This run uses the IHP SG13G2 PDK with a modified .lib file. The gates' delay, capacitance and power values were changed, so the results differ from those of the original IHP SG13G2. The other PDK files (.lef, .gds, wire RC) are unchanged.

==> config.mk <==
export PLATFORM = ihp-sg13g2
export DESIGN_NAME = i2c_slave_mem
export DESIGN_NICKNAME = d
export VERILOG_FILES = /design/src/rtl/i2c_pkg.sv /design/src/rtl/i2c_bus_sync.sv /design/src/rtl/i2c_slave_mem.sv
export SDC_FILE = /design/constraint.sdc
export NUM_CORES = 1
export LEC_CHECK = 0
export ABC_AREA = 0
export BUFFER_PORTS_ARGS = -buffer_cell sg13g2_buf_2
export CAP_MARGIN = 20
export CORE_AREA = 35 35 152 120
export DETAILED_ROUTE_END_ITERATION = 6
export DIE_AREA = 0 0 187 155
export GPL_TIMING_DRIVEN = 1
export HOLD_SLACK_MARGIN = 0.05
export LIB_FILES = /design/modified/sg13g2_stdcell_typ_1p20V_25C.lib
export PLACE_DENSITY_LB_ADDON = 0.15
export SYNTH_ARGS = -nofsm -noshare
export SYNTH_HDL_FRONTEND = slang
export SYNTH_SLANG_ARGS = --single-unit
==> constraint.sdc <==
create_clock -name clk -period 2.4 [get_ports clk]
set_input_delay 0.24 -clock clk [delete_from_list [all_inputs] [get_ports clk]]
set_output_delay 0.24 -clock clk [all_outputs]
set_load 0.03 [all_outputs]
==> src/rtl/i2c_pkg.sv <==
// Shared types and constants for the I2C EEPROM-style responder.
package i2c_pkg;

    // Transaction phases of the responder.
    typedef enum logic [2:0] {
        ST_IDLE    = 3'd0,
        ST_DEV     = 3'd1,
        ST_ADDR_HI = 3'd2,
        ST_ADDR_LO = 3'd3,
        ST_WR      = 3'd4,
        ST_RD      = 3'd5
    } state_e;

    localparam logic [6:0] SLAVE_ADDR_DEF = 7'h50;

    // Bit counter positions within a byte (MSB travels first).
    localparam logic [2:0] BIT_FIRST = 3'd0;
    localparam logic [2:0] BIT_LAST  = 3'd7;

    // Level of SDA during the acknowledge slot.
    localparam logic ACK  = 1'b0;
    localparam logic NACK = 1'b1;

    // Next memory pointer: 16-bit mode wraps FFFF->0000, 8-bit mode wraps
    // the low byte only and keeps the high byte at zero.
    function automatic logic [15:0] ptr_inc(input logic [15:0] ptr, input logic wide);
        logic [15:0] nxt;
        if (wide) begin
            nxt = ptr + 16'd1;
        end else begin
            nxt = {8'h00, ptr[7:0] + 8'd1};
        end
        return nxt;
    endfunction

endpackage

==> src/rtl/i2c_bus_sync.sv <==
// Brings raw SCL/SDA into the clk domain and decodes edges and START/STOP.
module i2c_bus_sync (
    input  logic clk,
    input  logic rst_n,
    input  logic scl_in,
    input  logic sda_in,
    output logic scl_rise,
    output logic scl_fall,
    output logic sda_s,
    output logic start_det,
    output logic stop_det
);

    // Idle bus is high, so every stage resets to 1 to avoid a fake edge.
    logic scl_meta_q, scl_sync_q, scl_hist_q;
    logic sda_meta_q, sda_sync_q, sda_hist_q;

    // Two-stage synchroniser followed by one history stage per line.
    always_ff @(posedge clk or negedge rst_n) begin
        if (!rst_n) begin
            scl_meta_q <= 1'b1;
            scl_sync_q <= 1'b1;
            scl_hist_q <= 1'b1;
            sda_meta_q <= 1'b1;
            sda_sync_q <= 1'b1;
            sda_hist_q <= 1'b1;
        end else begin
            scl_meta_q <= scl_in;
            scl_sync_q <= scl_meta_q;
            scl_hist_q <= scl_sync_q;
            sda_meta_q <= sda_in;
            sda_sync_q <= sda_meta_q;
            sda_hist_q <= sda_sync_q;
        end
    end

    assign sda_s    = sda_sync_q;
    assign scl_rise = scl_sync_q & ~scl_hist_q;
    assign scl_fall = ~scl_sync_q & scl_hist_q;

    // SDA may only move while SCL is low; a move during stable-high SCL is a
    // bus condition rather than data.
    assign start_det = scl_sync_q & scl_hist_q & sda_hist_q & ~sda_sync_q;
    assign stop_det  = scl_sync_q & scl_hist_q & ~sda_hist_q & sda_sync_q;

endmodule

==> src/rtl/i2c_slave_mem.sv <==
// I2C responder emulating an EEPROM: device address, 8/16-bit word address,
// sequential writes and reads through a synchronous memory port.
// SDA is open-drain: sda_oe=1 pulls the line low, 0 releases it.
module i2c_slave_mem
    import i2c_pkg::*;
#(
    parameter logic [6:0] SLAVE_ADDR = SLAVE_ADDR_DEF,
    parameter int         SYS_CLK    = 50_000_000,
    parameter int         MAX_SCL    = 250_000
) (
    input  logic        clk,
    input  logic        rst_n,
    input  logic        bit_ctrl,
    input  logic        scl_in,
    input  logic        sda_in,
    output logic        sda_oe,
    output logic [15:0] mem_addr,
    output logic        mem_we,
    output logic [7:0]  mem_wdata,
    input  logic [7:0]  mem_rdata,
    output logic        busy,
    output state_e      dbg_state_o
);

    // The bus decoder needs at least 16 clk per SCL period to see each phase.
    if (SYS_CLK / MAX_SCL < 16) begin : g_ratio_check
        $error("i2c_slave_mem: SYS_CLK/MAX_SCL must be at least 16");
    end

    logic scl_rise, scl_fall, sda_s, start_det, stop_det;

    i2c_bus_sync u_sync (
        .clk       (clk),
        .rst_n     (rst_n),
        .scl_in    (scl_in),
        .sda_in    (sda_in),
        .scl_rise  (scl_rise),
        .scl_fall  (scl_fall),
        .sda_s     (sda_s),
        .start_det (start_det),
        .stop_det  (stop_det)
    );

    state_e      state_q, state_d;
    logic [2:0]  bit_cnt_q, bit_cnt_d;     // data bits seen in the current byte
    logic        ack_phase_q, ack_phase_d; // next SCL rise is the 9th (ack) bit
    logic [7:0]  shift_q, shift_d;
    logic [15:0] ptr_q, ptr_d;
    logic        sda_oe_q, sda_oe_d;
    logic        mem_we_q, mem_we_d;
    logic [7:0]  mem_wdata_q, mem_wdata_d;
    logic        busy_q, busy_d;
    logic        wide_q, wide_d;           // bit_ctrl captured at START
    logic [7:0]  rx_byte;

    // State and datapath registers; reset releases SDA at once.
    always_ff @(posedge clk or negedge rst_n) begin
        if (!rst_n) begin
            state_q     <= ST_IDLE;
            bit_cnt_q   <= BIT_FIRST;
            ack_phase_q <= 1'b0;
            shift_q     <= 8'h00;
            ptr_q       <= 16'h0000;
            sda_oe_q    <= 1'b0;
            mem_we_q    <= 1'b0;
            mem_wdata_q <= 8'h00;
            busy_q      <= 1'b0;
            wide_q      <= 1'b0;
        end else begin
            state_q     <= state_d;
            bit_cnt_q   <= bit_cnt_d;
            ack_phase_q <= ack_phase_d;
            shift_q     <= shift_d;
            ptr_q       <= ptr_d;
            sda_oe_q    <= sda_oe_d;
            mem_we_q    <= mem_we_d;
            mem_wdata_q <= mem_wdata_d;
            busy_q      <= busy_d;
            wide_q      <= wide_d;
        end
    end

    // Next-state logic: bus conditions first, then per-state SCL edge handling.
    always_comb begin
        state_d     = state_q;
        bit_cnt_d   = bit_cnt_q;
        ack_phase_d = ack_phase_q;
        shift_d     = shift_q;
        ptr_d       = ptr_q;
        sda_oe_d    = sda_oe_q;
        mem_we_d    = 1'b0;
        mem_wdata_d = mem_wdata_q;
        busy_d      = busy_q;
        wide_d      = wide_q;
        rx_byte     = {shift_q[6:0], sda_s};

        // The pointer advances the clk after the write strobe is presented.
        if (mem_we_q) begin
            ptr_d = ptr_inc(ptr_q, wide_q);
        end

        if (stop_det) begin
            state_d     = ST_IDLE;
            busy_d      = 1'b0;
            sda_oe_d    = 1'b0;
            bit_cnt_d   = BIT_FIRST;
            ack_phase_d = 1'b0;
        end else if (start_det) begin
            // Repeated START keeps the pointer: that is how random reads work.
            state_d     = ST_DEV;
            sda_oe_d    = 1'b0;
            bit_cnt_d   = BIT_FIRST;
            ack_phase_d = 1'b0;
            wide_d      = bit_ctrl;
        end else begin
            case (state_q)
                ST_IDLE: begin
                end

                ST_RD: begin
                    if (scl_rise) begin
                        if (ack_phase_q) begin
                            ack_phase_d = 1'b0;
                            if (sda_s == ACK) begin
                                ptr_d = ptr_inc(ptr_q, wide_q);
                            end else begin
                                state_d = ST_IDLE;
                                busy_d  = 1'b0;
                            end
                        end else begin
                            bit_cnt_d = bit_cnt_q + 3'd1;
                            if (bit_cnt_q == BIT_LAST) begin
                                ack_phase_d = 1'b1;
                            end
                        end
                    end else if (scl_fall) begin
                        if (ack_phase_q) begin
                            // Master owns SDA for its ack.
                            sda_oe_d = 1'b0;
                        end else if (bit_cnt_q == BIT_FIRST) begin
                            // Fall ending the ack slot: fetch and present MSB.
                            shift_d  = mem_rdata;
                            sda_oe_d = ~mem_rdata[7];
                        end else begin
                            sda_oe_d = ~shift_q[6];
                            shift_d  = {shift_q[6:0], 1'b0};
                        end
                    end
                end

                default: begin
                    // Receiving states: DEV, ADDR_HI, ADDR_LO, WR.
                    if (scl_rise) begin
                        if (ack_phase_q) begin
                            ack_phase_d = 1'b0;
                            case (state_q)
                                ST_DEV:     state_d = shift_q[0] ? ST_RD
                                                    : (wide_q ? ST_ADDR_HI : ST_ADDR_LO);
                                ST_ADDR_HI: state_d = ST_ADDR_LO;
                                ST_ADDR_LO: state_d = ST_WR;
                                default:    state_d = state_q;
                            endcase
                        end else begin
                            shift_d   = rx_byte;
                            bit_cnt_d = bit_cnt_q + 3'd1;
                            if (bit_cnt_q == BIT_LAST) begin
                                ack_phase_d = 1'b1;
                                case (state_q)
                                    ST_DEV: begin
                                        if (rx_byte[7:1] == SLAVE_ADDR) begin
                                            busy_d = 1'b1;
                                        end else begin
                                            state_d     = ST_IDLE;
                                            busy_d      = 1'b0;
                                            ack_phase_d = 1'b0;
                                        end
                                    end
                                    ST_ADDR_HI: ptr_d = {rx_byte, ptr_q[7:0]};
                                    ST_ADDR_LO: ptr_d = {(wide_q ? ptr_q[15:8] : 8'h00), rx_byte};
                                    ST_WR: begin
                                        mem_we_d    = 1'b1;
                                        mem_wdata_d = rx_byte;
                                    end
                                    default: begin
                                    end
                                endcase
                            end
                        end
                    end else if (scl_fall) begin
                        // Pull low exactly for the ack slot, release otherwise.
                        sda_oe_d = ack_phase_q;
                    end
                end
            endcase
        end
    end

    assign sda_oe      = sda_oe_q;
    assign mem_addr    = ptr_q;
    assign mem_we      = mem_we_q;
    assign mem_wdata   = mem_wdata_q;
    assign busy        = busy_q;
    assign dbg_state_o = state_q;

endmodule

==> ihp-sg13g2_excerpts/config.mk <==
# Some lines of ihp-sg13g2/config.mk
# The design's config.mk overrides what is set with ?=.
export DONT_USE_CELLS += \
sg13g2_lgcp_1 \
sg13g2_sighold \
sg13g2_slgcp_1 \
sg13g2_dfrbp_2
export CORE_MARGIN ?= 17.5
export PLACE_DENSITY ?= 0.65
export MIN_ROUTING_LAYER    ?= Metal2
export MAX_ROUTING_LAYER    ?= Metal5
==> ihp-sg13g2_excerpts/tech.lef <==
# Some lines of ihp-sg13g2/lef/sg13g2_tech.lef
LAYER Metal1
  TYPE ROUTING ;
  DIRECTION HORIZONTAL ;
  PITCH 0.42 ;
  WIDTH 0.16 ;
END Metal1
LAYER Metal2
  TYPE ROUTING ;
  DIRECTION VERTICAL ;
  PITCH 0.48 ;
  WIDTH 0.20 ;
END Metal2
LAYER Metal3
  TYPE ROUTING ;
  DIRECTION HORIZONTAL ;
  PITCH 0.42 ;
  WIDTH 0.20 ;
END Metal3
LAYER Metal4
  TYPE ROUTING ;
  DIRECTION VERTICAL ;
  PITCH 0.48 ;
  WIDTH 0.20 ;
END Metal4
LAYER Metal5
  TYPE ROUTING ;
  DIRECTION HORIZONTAL ;
  PITCH 0.42 ;
  WIDTH 0.20 ;
END Metal5
# Some lines of ihp-sg13g2/lef/sg13g2_stdcell.lef
SITE CoreSite
  CLASS CORE ;
  SIZE 0.48 BY 3.78 ;
END CoreSite
==> ihp-sg13g2_excerpts/setRC.tcl <==
# Some lines of ihp-sg13g2/setRC.tcl
# kohm/um and pF/um, for estimates until the routed wires are extracted.
set_layer_rc -layer Metal2 -resistance 2.53519E-03 -capacitance 1.69121E-04
set_layer_rc -layer Metal3 -resistance 1.54329E-03 -capacitance 1.82832E-04
set_layer_rc -layer Metal4 -resistance 6.31424E-04 -capacitance 1.66454E-04
set_layer_rc -layer Metal5 -resistance 6.84051E-04 -capacitance 8.57431E-05
set_wire_rc -signal -resistance 2.07259E-03 -capacitance 1.73072E-04
set_wire_rc -clock -resistance 2.48603E-03 -capacitance 1.44812E-04
==> ihp-sg13g2_excerpts/modified/cells.lib <==
/* modified .lib (not the original values) */
/* Excerpt of the modified library that the flow read. Cells: for some kinds of gate, the type with
   the most total area after synthesis. Some cells of the worst setup path after layout are
   included. Delay tables are given for some arcs of that path, cut to the rows and columns near its
   slews and loads. Where several tables fit an arc's edges, the slowest sets its delay; tables that
   set no delay on this path are left out. Further tables are examples, with their first few index
   points only. Everything else is left out. */
/* /design/modified/sg13g2_stdcell_typ_1p20V_25C.lib (modified) */
library (sg13g2_stdcell_typ_1p20V_25C) {
  delay_model : table_lookup;
  capacitive_load_unit (1,pf);
  leakage_power_unit : "1pW";
  time_unit : "1ns";
  voltage_unit : "1V";
  nom_voltage : 1.2;
  power_lut_template (POWER_7x7ds1) {
    variable_1 : input_transition_time;
    variable_2 : total_output_net_capacitance;
  }
  lu_table_template (TIMING_DELAY_7x7ds1) {
    variable_1 : input_net_transition;
    variable_2 : total_output_net_capacitance;
  }
  power_lut_template (passive_POWER_7x1ds1) {
    variable_1 : input_transition_time;
  }
  cell (sg13g2_a21oi_1) {
    area : 9.072;
    cell_leakage_power : 56.0937;
    pin (Y) {
      direction : "output";
      function : "!((A1*A2)+B1)";
    }
    pin (A1) {
      direction : "input";
      capacitance : 0.0030742;
    }
    pin (A2) {
      direction : "input";
      capacitance : 0.00311048;
    }
    pin (B1) {
      direction : "input";
      capacitance : 0.00293586;
    }
  }
  cell (sg13g2_a22oi_1) {
    area : 10.8486;
    pin (Y) {
      direction : "output";
      function : "!((A1*A2)+(B1*B2))";
      timing () {
        related_pin : "B1";
        timing_sense : negative_unate;
        timing_type : combinational;
        when : "(A1 * !A2)";
        cell_fall (TIMING_DELAY_7x7ds1) {
          index_1 ("0.0966, 0.174, 0.3294, 0.6408");
          index_2 ("0.001, 0.0234, 0.039");
          values ( \
            "0.0806916, 0.210521, 0.290704", \
            "0.10013, 0.249681, 0.333607", \
            "0.126422, 0.31385, 0.408116", \
            "0.160187, 0.41375, 0.529735" \
          );
        }
      }
    }
    pin (A1) {
      direction : "input";
      capacitance : 0.00316568;
    }
    pin (A2) {
      direction : "input";
      capacitance : 0.0031576;
    }
    pin (B1) {
      direction : "input";
      capacitance : 0.00309863;
    }
    pin (B2) {
      direction : "input";
      capacitance : 0.0030757;
    }
  }
  cell (sg13g2_and2_1) {
    area : 9.072;
    cell_leakage_power : 72.9333;
    pin (X) {
      direction : "output";
      function : "(A*B)";
      timing () {
        related_pin : "A";
        timing_sense : positive_unate;
        timing_type : combinational;
        cell_rise (TIMING_DELAY_7x7ds1) {
          index_1 ("0.0186, 0.0966, 0.174");
          index_2 ("0.001, 0.0234");
          values ( \
            "0.0855238, 0.174256", \
            "0.127048, 0.217036", \
            "0.154298, 0.245352" \
          );
        }
      }
    }
    pin (A) {
      direction : "input";
      capacitance : 0.00269511;
    }
    pin (B) {
      direction : "input";
      capacitance : 0.00268829;
    }
  }
  cell (sg13g2_buf_1) {
    area : 7.2576;
    cell_leakage_power : 84.9441;
    pin (X) {
      direction : "output";
      function : "A";
      timing () {
        related_pin : "A";
        timing_sense : positive_unate;
        timing_type : combinational;
        cell_rise (TIMING_DELAY_7x7ds1) {
          index_1 ("0.0186, 0.0966, 0.174");
          index_2 ("0.001, 0.0234");
          values ( \
            "0.0422458, 0.0980178", \
            "0.0705282, 0.126844", \
            "0.0882198, 0.145162" \
          );
        }
      }
    }
    pin (A) {
      direction : "input";
      capacitance : 0.00248973;
    }
  }
  cell (sg13g2_dfrbpq_1) {
    area : 48.9888;
    cell_leakage_power : 428.833;
    pin (Q) {
      direction : "output";
      function : "IQ";
      timing () {
        related_pin : "CLK";
        timing_sense : non_unate;
        timing_type : rising_edge;
        cell_rise (TIMING_DELAY_7x7ds1) {
          index_1 ("0.0186, 0.0966, 0.174");
          index_2 ("0.001, 0.0234, 0.039");
          values ( \
            "0.193827, 0.274729, 0.328441", \
            "0.240415, 0.32203, 0.375886", \
            "0.272244, 0.35371, 0.407552" \
          );
        }
      }
    }
    pin (CLK) {
      direction : "input";
      capacitance : 0.00312974;
      internal_power () {
        rise_power (passive_POWER_7x1ds1) {
          index_1 ("0.0186, 0.0966, 0.174");
          values ( \
            "0.0079537, 0.00767556, 0.00769457" \
          );
        }
      }
    }
    pin (D) {
      direction : "input";
      capacitance : 0.00160417;
    }
    pin (RESET_B) {
      direction : "input";
      capacitance : 0.00574793;
    }
    ff (IQ,IQN) {
      clear : "RESET_B'";
      clocked_on : "CLK";
      next_state : "D";
    }
  }
  cell (sg13g2_inv_1) {
    area : 5.4432;
    cell_leakage_power : 47.8824;
    pin (Y) {
      direction : "output";
      function : "!(A)";
      timing () {
        related_pin : "A";
        timing_sense : negative_unate;
        timing_type : combinational;
        cell_rise (TIMING_DELAY_7x7ds1) {
          index_1 ("0.0186, 0.0966");
          index_2 ("0.001, 0.0234");
          values ( \
            "0.031464, 0.129892", \
            "0.0609451, 0.19489" \
          );
        }
      }
    }
    pin (A) {
      direction : "input";
      capacitance : 0.00324022;
    }
  }
  cell (sg13g2_mux2_1) {
    area : 18.144;
    cell_leakage_power : 182.291;
    pin (X) {
      direction : "output";
      function : "(!S*A0)+(S*A1)";
      timing () {
        related_pin : "A0";
        timing_sense : positive_unate;
        timing_type : combinational;
        cell_rise (TIMING_DELAY_7x7ds1) {
          index_1 ("0.0186, 0.0966");
          index_2 ("0.001, 0.0234, 0.039");
          values ( \
            "0.10809, 0.204709, 0.265441", \
            "0.156678, 0.253753, 0.314617" \
          );
        }
      }
      internal_power () {
        related_pin : "S";
        rise_power (POWER_7x7ds1) {
          index_1 ("0.0186, 0.0966");
          index_2 ("0.001, 0.0234, 0.039");
          values ( \
            "0.011709, 0.0122, 0.0122355", \
            "0.0115912, 0.0120573, 0.0121326" \
          );
        }
      }
    }
    pin (A0) {
      direction : "input";
      capacitance : 0.00419863;
    }
    pin (A1) {
      direction : "input";
      capacitance : 0.00435576;
    }
    pin (S) {
      direction : "input";
      capacitance : 0.00762597;
    }
  }
  cell (sg13g2_nand2_1) {
    area : 7.2576;
    cell_leakage_power : 46.31;
    pin (Y) {
      direction : "output";
      function : "!(A*B)";
    }
    pin (A) {
      direction : "input";
      capacitance : 0.0043289;
    }
    pin (B) {
      direction : "input";
      capacitance : 0.00446718;
    }
  }
  cell (sg13g2_nand3_1) {
    area : 9.072;
    pin (Y) {
      direction : "output";
      function : "!(A*B*C)";
      timing () {
        related_pin : "B";
        timing_sense : negative_unate;
        timing_type : combinational;
        cell_fall (TIMING_DELAY_7x7ds1) {
          index_1 ("0.0966, 0.174, 0.3294");
          index_2 ("0.039, 0.0648, 0.108");
          values ( \
            "0.281716, 0.418728, 0.647916", \
            "0.311245, 0.44874, 0.677976", \
            "0.365802, 0.507197, 0.737605" \
          );
        }
      }
    }
    pin (A) {
      direction : "input";
      capacitance : 0.00431965;
    }
    pin (B) {
      direction : "input";
      capacitance : 0.00451424;
    }
    pin (C) {
      direction : "input";
      capacitance : 0.00446876;
    }
  }
  cell (sg13g2_nor2_1) {
    area : 7.2576;
    cell_leakage_power : 44.7787;
    pin (Y) {
      direction : "output";
      function : "!(A+B)";
    }
    pin (A) {
      direction : "input";
      capacitance : 0.00377044;
    }
    pin (B) {
      direction : "input";
      capacitance : 0.00361963;
    }
  }
  cell (sg13g2_nor4_2) {
    area : 21.7728;
    pin (Y) {
      direction : "output";
      function : "!(A+B+C+D)";
      timing () {
        related_pin : "B";
        timing_sense : negative_unate;
        timing_type : combinational;
        cell_rise (TIMING_DELAY_7x7ds1) {
          index_1 ("0.174, 0.3294");
          index_2 ("0.001, 0.0468");
          values ( \
            "0.215012, 0.622256", \
            "0.248001, 0.68064" \
          );
        }
      }
    }
    pin (A) {
      direction : "input";
      capacitance : 0.00714101;
    }
    pin (B) {
      direction : "input";
      capacitance : 0.00708928;
    }
    pin (C) {
      direction : "input";
      capacitance : 0.00703335;
    }
    pin (D) {
      direction : "input";
      capacitance : 0.00686212;
    }
  }
  cell (sg13g2_o21ai_1) {
    area : 9.072;
    cell_leakage_power : 62.0536;
    pin (Y) {
      direction : "output";
      function : "!((A1+A2)*B1)";
      timing () {
        related_pin : "A2";
        timing_sense : negative_unate;
        timing_type : combinational;
        cell_rise (TIMING_DELAY_7x7ds1) {
          index_1 ("0.174, 0.3294");
          index_2 ("0.001, 0.0234");
          values ( \
            "0.140019, 0.369966", \
            "0.178441, 0.453425" \
          );
        }
      }
      internal_power () {
        related_pin : "B1";
        rise_power (POWER_7x7ds1) {
          index_1 ("0.0186, 0.0966");
          index_2 ("0.001, 0.0234, 0.039");
          values ( \
            "0.00184697, 0.00240706, 0.00239875", \
            "0.00167971, 0.00214965, 0.00219215" \
          );
        }
      }
    }
    pin (A1) {
      direction : "input";
      capacitance : 0.00394471;
    }
    pin (A2) {
      direction : "input";
      capacitance : 0.0039085;
    }
    pin (B1) {
      direction : "input";
      capacitance : 0.00375527;
    }
  }
  cell (sg13g2_or2_1) {
    area : 9.072;
    cell_leakage_power : 101.108;
    pin (X) {
      direction : "output";
      function : "(A+B)";
      timing () {
        related_pin : "A";
        timing_sense : positive_unate;
        timing_type : combinational;
        cell_rise (TIMING_DELAY_7x7ds1) {
          index_1 ("0.0186, 0.0966, 0.174");
          index_2 ("0.001, 0.0234, 0.039");
          values ( \
            "0.047348, 0.102766, 0.13925", \
            "0.0785655, 0.134424, 0.170952", \
            "0.0986975, 0.155286, 0.19178" \
          );
        }
      }
    }
    pin (A) {
      direction : "input";
      capacitance : 0.00365375;
    }
    pin (B) {
      direction : "input";
      capacitance : 0.00339974;
    }
  }
  cell (sg13g2_xor2_1) {
    area : 14.5152;
    cell_leakage_power : 83.1677;
    pin (X) {
      direction : "output";
      function : "(A^B)";
      timing () {
        related_pin : "A";
        timing_sense : non_unate;
        timing_type : combinational;
        cell_rise (TIMING_DELAY_7x7ds1) {
          index_1 ("0.0186, 0.0966, 0.174");
          index_2 ("0.001, 0.0234");
          values ( \
            "0.0622498, 0.202107", \
            "0.09258, 0.237193", \
            "0.111141, 0.266728" \
          );
        }
      }
    }
    pin (A) {
      direction : "input";
      capacitance : 0.00838809;
    }
    pin (B) {
      direction : "input";
      capacitance : 0.00749799;
    }
  }
}
The following results are with the modified .lib, not the original.
# --- After elaboration in Yosys (flattened, before gate mapping) ---
# Index checks and enable logic that the tools add are counted.
op_classes:
  eq_ne: 24
  n_reduce_logical: 20
  multipliers: 0
  div_mod_pow: 0
  n_lt_le_gt_ge: 0
  add_sub_neg: 3
  n_mux: 76
  n_shift: 0
  n_bitwise: 18
op_table:
  columns: ["cell", "n"]
  rows:
  - ["two-way mux 16 bit", 10]
  - ["case mux 16 bit (2 select lines)", 2]
  - ["two-way mux 3 bit", 16]
  - ["two-way mux 7 bit", 6]
  - ["two-way mux 1 bit", 35]
  - ["AND reduction 8 bit", 3]
  - ["adder 16 x 1 -> 16 bit (second input constant)", 1]
  - ["case mux 7 bit (2 select lines)", 1]
  - ["nonzero test 3 bit", 4]
  - ["inverter 1 bit", 11]
  - ["equality test 3 bit (second input constant)", 3]
  - ["!= test 3 bit (second input constant)", 3]
  - ["!= test 9 x 7 -> 1 bit (second input constant)", 1]
  - ["case mux 3 bit (3 select lines)", 1]
  - ["adder 8 x 1 -> 8 bit (second input constant)", 1]
  - ["two-way mux 8 bit", 1]
  - ["!= test 2 bit (second input constant)", 4]
  - ["!= test 4 bit (second input constant)", 2]
  - ["!= test 8 x 6 -> 1 bit (second input constant)", 1]
  - ["nonzero test 4 bit", 2]
  - ["bitwise AND 1 bit", 7]
  - ["equality test 7 bit (second input constant)", 1]
  - ["AND reduction 7 bit", 1]
  - ["equality test 3 x 2 -> 1 bit (second input constant)", 2]
  - ["14 further kinds", 22]
totals:
  n_memories: 0
  ram_bits: 0
  rom_bits: 0
  elab_cells: 158
  input_bits: 13
  latch_bits: 0
  regBits: 48

# --- Logic depth before layout (Yosys ltp) ---
logic_depth:
  ltp_word: 10
  ltp_mapped: 8

# --- Cells and area by module ---
# A second synthesis with hierarchy kept.
unflattened:
  cells_unflattened: 375
  area_unflattened_um2: 5602.3
modules_own_cells:
  columns: ["module", "cells_per_inst", "area_each_um2", "n_inst"]
  rows:
  - ["i2c_slave_mem", 361, 5217.7, 1]
  - ["i2c_bus_sync", 14, 384.7, 1]

# --- Worst setup path after synthesis ---
# Ideal clock, no wire load.
synth_path:
  kind: "flip-flop to flip-flop"
  from: "register ptr_q[0], in the netlist mem_addr[0]"
  to: "register ptr_q[13], in the netlist mem_addr[13]"
  path_stages_with_launch: 7
  t_required_ps: 2250
  setup_slack_ps: 609
  period_less_slack_ps: 1791
  arrival_ps: 1641
  path_buffers: 0
  cell_sequence: "dfrbpq_1 -> nand3_1 -> nor4_1 -> nor2_1 -> o21ai_1 -> o21ai_1 -> a21o_1"
synth_via:
  elab_chain_cells: 10
  word_cells_on_any_way: 13
synth_rtl:
  columns: ["element", "line", "source"]
  rows:
  - ["from (decl)", "i2c_slave_mem.sv:48", "logic [15:0] ptr_q, ptr_d;"]
  - ["from (signal assigned)", "i2c_slave_mem.sv:74", "ptr_q <= ptr_d;"]
  - ["adder 16 x 1 -> 16 bit (*)", "i2c_pkg.sv:29", "nxt = ptr + 16'd1;"]
  - ["two-way mux 16 bit (*)", "i2c_pkg.sv:28", "if (wide) begin"]
  - ["two-way mux 16 bit", "i2c_slave_mem.sv:98", "if (mem_we_q) begin"]
  - ["case mux 16 bit (2 select lines)", "i2c_slave_mem.sv:168", "case (state_q)"]
  - ["two-way mux 16 bit", "i2c_slave_mem.sv:166", "if (bit_cnt_q == BIT_LAST) begin"]
  - ["two-way mux 16 bit", "i2c_slave_mem.sv:154", "if (ack_phase_q) begin"]
  - ["two-way mux 16 bit", "i2c_slave_mem.sv:153", "if (scl_rise) begin"]
  - ["case mux 16 bit (2 select lines)", "i2c_slave_mem.sv:116", "case (state_q)"]
  - ["two-way mux 16 bit", "i2c_slave_mem.sv:108", "end else if (start_det) begin"]
  - ["two-way mux 16 bit (*)", "i2c_slave_mem.sv:102", "if (stop_det) begin"]
# Every way passes the cells marked *; elsewhere a longest branch is shown, timed or not.
# A chain may end at the register's enable or synchronous reset.

# --- Worst setup path after layout ---
layout_path:
  from: "register bit_cnt_q[0]"
  to: "register ptr_q[15], in the netlist mem_addr[15]"
layout_via:
  elab_chain_cells: 7
  word_cells_on_any_way: 8
layout_rtl:
  columns: ["element", "line", "source"]
  rows:
  - ["from (decl)", "i2c_slave_mem.sv:45", "logic [2:0] bit_cnt_q, bit_cnt_d;"]
  - ["from (signal assigned)", "i2c_slave_mem.sv:71", "bit_cnt_q <= bit_cnt_d;"]
  - ["equality test 3 bit (*)", "i2c_slave_mem.sv:166", null]
  - ["two-way mux 16 bit", "i2c_slave_mem.sv:166", null]
  - ["two-way mux 16 bit", "i2c_slave_mem.sv:154", null]
  - ["two-way mux 16 bit", "i2c_slave_mem.sv:153", null]
  - ["case mux 16 bit (2 select lines)", "i2c_slave_mem.sv:116", null]
  - ["two-way mux 16 bit", "i2c_slave_mem.sv:108", null]
  - ["two-way mux 16 bit", "i2c_slave_mem.sv:102", null]
# Marked as above.

# --- Use of the excerpt's cells after synthesis ---
synth_cells_by_type:
  columns: ["cell", "n", "total_area_um2"]
  rows:
  - ["dfrbpq_1", 48, 2351.5]
  - ["mux2_1", 20, 362.9]
  - ["o21ai_1", 32, 290.3]
  - ["nand2_1", 26, 188.7]
  - ["a21oi_1", 20, 181.4]
  - ["nor2_1", 23, 166.9]
  - ["nand3_1", 17, 154.2]
  - ["a22oi_1", 11, 119.3]
  - ["buf_1", 14, 101.6]
  - ["xor2_1", 4, 58.1]
  - ["inv_1", 10, 54.4]
  - ["or2_1", 6, 54.4]
  - ["and2_1", 5, 45.4]
  - ["nor4_2", 2, 43.5]
  - ["types not in the excerpt (16)", 78, 849.1]
  - ["all cells", 316, 5021.8]

# --- Slew, load and delay along the final worst setup path ---
# With extracted wires. A load is pins plus wire; the timer also models wire resistance, so a delay can differ from the table's value at that load.
layout_path_start:
  kind: "flip-flop to flip-flop"
  launch_clk_at_ns: 0.1916
layout_path_arcs:
  columns: ["cell", "pins", "edge_in_out", "wire_delay_in_ns", "in_slew_ns", "fanout", "load_pF", "cell_delay_ns"]
  rows:
  - ["dfrbpq_1", "CLK->Q", "rise->rise", 0.0000, 0.0376, 5, 0.0300, 0.3088]
  - ["nand3_1", "B->Y", "rise->fall", 0.0002, 0.1575, 6, 0.0403, 0.3112]
  - ["nor4_2", "B->Y", "fall->rise", 0.0008, 0.3083, 4, 0.0226, 0.4460]
  - ["nand2_1", "B->Y", "rise->fall", 0.0003, 0.3699, 6, 0.0318, 0.2670]
  - ["o21ai_1", "A2->Y", "fall->rise", 0.0002, 0.2029, 2, 0.0163, 0.3100]
  - ["a22oi_1", "B1->Y", "rise->fall", 0.0003, 0.2691, 1, 0.0062, 0.1561]
  - ["o21ai_1", "B1->Y", "fall->rise", 0.0001, 0.1141, 1, 0.0023, 0.0760]
layout_capture:
  arrival_ns: 2.0684
  t_required_ns: 2.4308
  setup_slack_ns: 0.3624

The following results are with the modified .lib, not the original.
==> summary.txt <==
PD cells: 247 nW/um2
share of layout cells above drive strength 1: 14.7%
vias: 2550
pin count of the biggest net entering global routing: 9
XOR/XNOR share of the synthesized area: 1.73%
warnings from Yosys: 1
placed cell area: 5500 um2
max_slew headroom: 76.2%
Total Neg Setup Slack: 0 ps
crit share post-route: 84.9%
vias in the first global route: 2601
Post-Syn Area: 5020 um2
Setup crit start: bit_cnt_q[0]$_DFFE_PN0P_
initial drt markers: 180
Clk pwr share: 24.4%
Die Area: 29000 um2
sequential area share after synthesis: 46.8%
Final setup violation count: 0
initial antenna violation count: 0
area of the core: 9260 um2
CTS tree: built
MaxCap Viol Count: 0
total track usage: 5.25%
Worst-Skew Late Latency: 200 ps
First-pass DRT Iterations: 4
worst path bufs/invs: 0
via-per-instance ratio: 6.68
Post-Synthesis Cells: 316
Worst IR Drop VDD: 3.36 mV
P_int: 0.00105 W
LEAKAGE: 173 nW
max-fanout violation count: 0
RSZ-0062 raised after global routing: false
Num CTS Buffers: 9
slowest stage delay, CP: 450 ps
Synth Net Count: 329
CTS Sinks: 48
Setup WS post-layout: 362 ps
post-cts hold buffer count: 0
Yosys top cell area share: 46.8%
CP Data Required Time: 2430 ps
Synth-to-Final Area Change: 12.0%
Logic pwr share: 11.7%
H-tree depth: 3
synth top area cells: dfrbpq_1 (47%), mux2_1 (7.2%), o21ai_1 (5.8%), nand2_1 (3.8%), a21oi_1 (3.6%)
Worst setup SP type: register
largest family of logic cells by synthesized area: simple AND/OR/NAND/NOR gates
crit path max-delay cell type: nor4_2
most common cell after layout, fill and taps aside: dfrbpq_1
Worst-path clk slew: 40 ps
switching share of power: 24.4%
Bufs on Longest Clock Path: 2
CTS root buffer: buf_4
number of port buffers: 42
HP Class: input pin to register
Critical Path Fanout Max: 6
skew final: 8.85 ps
fmax: 491 MHz
routability cong.: 0.504
initial core utilization: 54.2%
syn_area_per_cell: 15.9 um2
synthesis-stage register bit count: 48
gr ovfl total: 0
most frequent cell on the critical path: o21ai_1
crit path kind: register to register
Final nets: 397
area fraction in compound gates after synthesis: 14.4%
Worst setup EP type: register
Hold Crit Start: scl_in
IO Pins: 43
Die X: 187 um
remaining routing DRC violations: 0
most frequent cells in the layout: dfrbpq_1 (48), buf_2 (42), o21ai_1 (32)
routed wire length: 11.4 mm
Worst EP arrival: 2070 ps
dominant cell type by area after synthesis: dfrbpq_1
tap cells: 0
crit path time final: 2040 ps
Reg power frac: 63.9%
fillcell total: 493
n_diodes: 0
status: finished clean
Total Power: 0.00139 W
antenna viol nets, final: 0
setup bufs post-CTS: 0
Final Hold Fails: 0
Resized cells post-CTS: 0
wire length of the first global-routing pass: 17.2 mm
crit path cell chain: nand3_1, nor4_2, nand2_1, o21ai_1, a22oi_1, o21ai_1
mux contribution to synthesized area: 7.23%
WL per Instance: 29.8 um
Final Max Tran Viols: 0
HPWL after DPL: 9.02 mm
Cell variety after synth: 30
Die Y-Extent: 155 um
Rows: 21
Final Cell Area: 5630 um2
dpl ws: 477 ps
simple-gate share of the synthesized area: 26.2%
Util after Layout: 60.8%
crit-path leading delay family: simple AND/OR/NAND/NOR gates
Slew @ Worst Pin: 597 ps
reg2reg start: bit_cnt_q[0]$_DFFE_PN0P_
Switch Pwr: 0.000340 W
==> metal layers <==
layer   wire (um)  GRT usage, %  vias up  part of all wire [%]
Metal1          -             -     1293                     -
Metal2       5170          11.2     1184                    45
Metal3       5780          9.91       70                    51
Metal4        397             0        3                   3.5
Metal5         38             0        -                  0.33
==> flip-flops by register name, indices dropped and copies added, names as in the netlist, 3 cells and up <==
name,count
bit_cnt_q,3
dbg_state_o,3
mem_addr,16
shift_q,7
mem_wdata,8
==> path summary, 6_finish.rpt <==
path	endpoint	slack (ps)	depth (start not counted)
hold / removal	u_sync.scl_meta_q$_DFF_PN1_	160	2
max in group asynchronous	mem_addr[8]$_DFFE_PN0P_	1620	3
hold reg to reg	u_sync.scl_sync_q$_DFF_PN1_	250	0
setup reg to reg	mem_addr[15]$_DFFE_PN0P_	360	6
setup / recovery	mem_addr[15]$_DFFE_PN0P_	360	6
min in group asynchronous	mem_wdata[3]$_DFFE_PN0P_	250	1
==> stage by stage <==
step | instances | hold WS [ps]
final | 382 | 163
after global routing | 382 | 150
after CTS | 382 | 153
after detailed placement | 373 | 232
after global placement | 373 | 231
after floorplan | 316 | 230
==> cell families after synthesis <==
logic type | count (synthesis)
XOR/XNOR | 6
flip-flops | 48
multiplexers | 20
AO/OA/AOI/OAI | 73
buffers and inverters | 25
AND/OR/NAND/NOR | 144
==> Yosys cell counts <==
library cell  instances
nor3_1               15
buf_1                14
inv_1                10
a21oi_1              20
a21o_1                7
or3_1                 2
nor4_1                6
mux2_1               20
or4_1                 1
xnor2_1               2
a21oi_2               1
nand3_1              17
and3_1                2
or2_1                 6
nand2b_1             17
nor2b_1               8
nor2_1               23
nand3b_1              7
nor2_2                1
a22oi_1              11
buf_8                 1
nand4_1               5
and2_1                5
nand2_1              26
nor3_2                1
a221oi_1              2
o21ai_1              32
xor2_1                4
nor4_2                2
dfrbpq_1             48
==> area by class of cell <==
| cell class | instances | area [um2] | area share [%] |
|---|---|---|---|
| clock buffer | 9 | 131 | 2.32 |
| sequential | 48 | 2350 | 41.8 |
| inverter | 10 | 54.4 | 0.967 |
| multi-input combinational | 243 | 2490 | 44.3 |
| timing repair buffer | 72 | 599 | 10.6 |
==> power groups by stage <==
stage	logic, W	clock network, W	registers (W)
final	0.000163	0.000339	0.000890
after global routing	0.000177	0.000372	0.000897
after CTS	0.000164	0.000349	0.000892
after detailed placement	0.000164	0	0.000901
after global placement	0.000160	0	0.000899
after floorplan	0.000117	0	0.000872
Note: power is estimated with default switching activity, not from simulation.
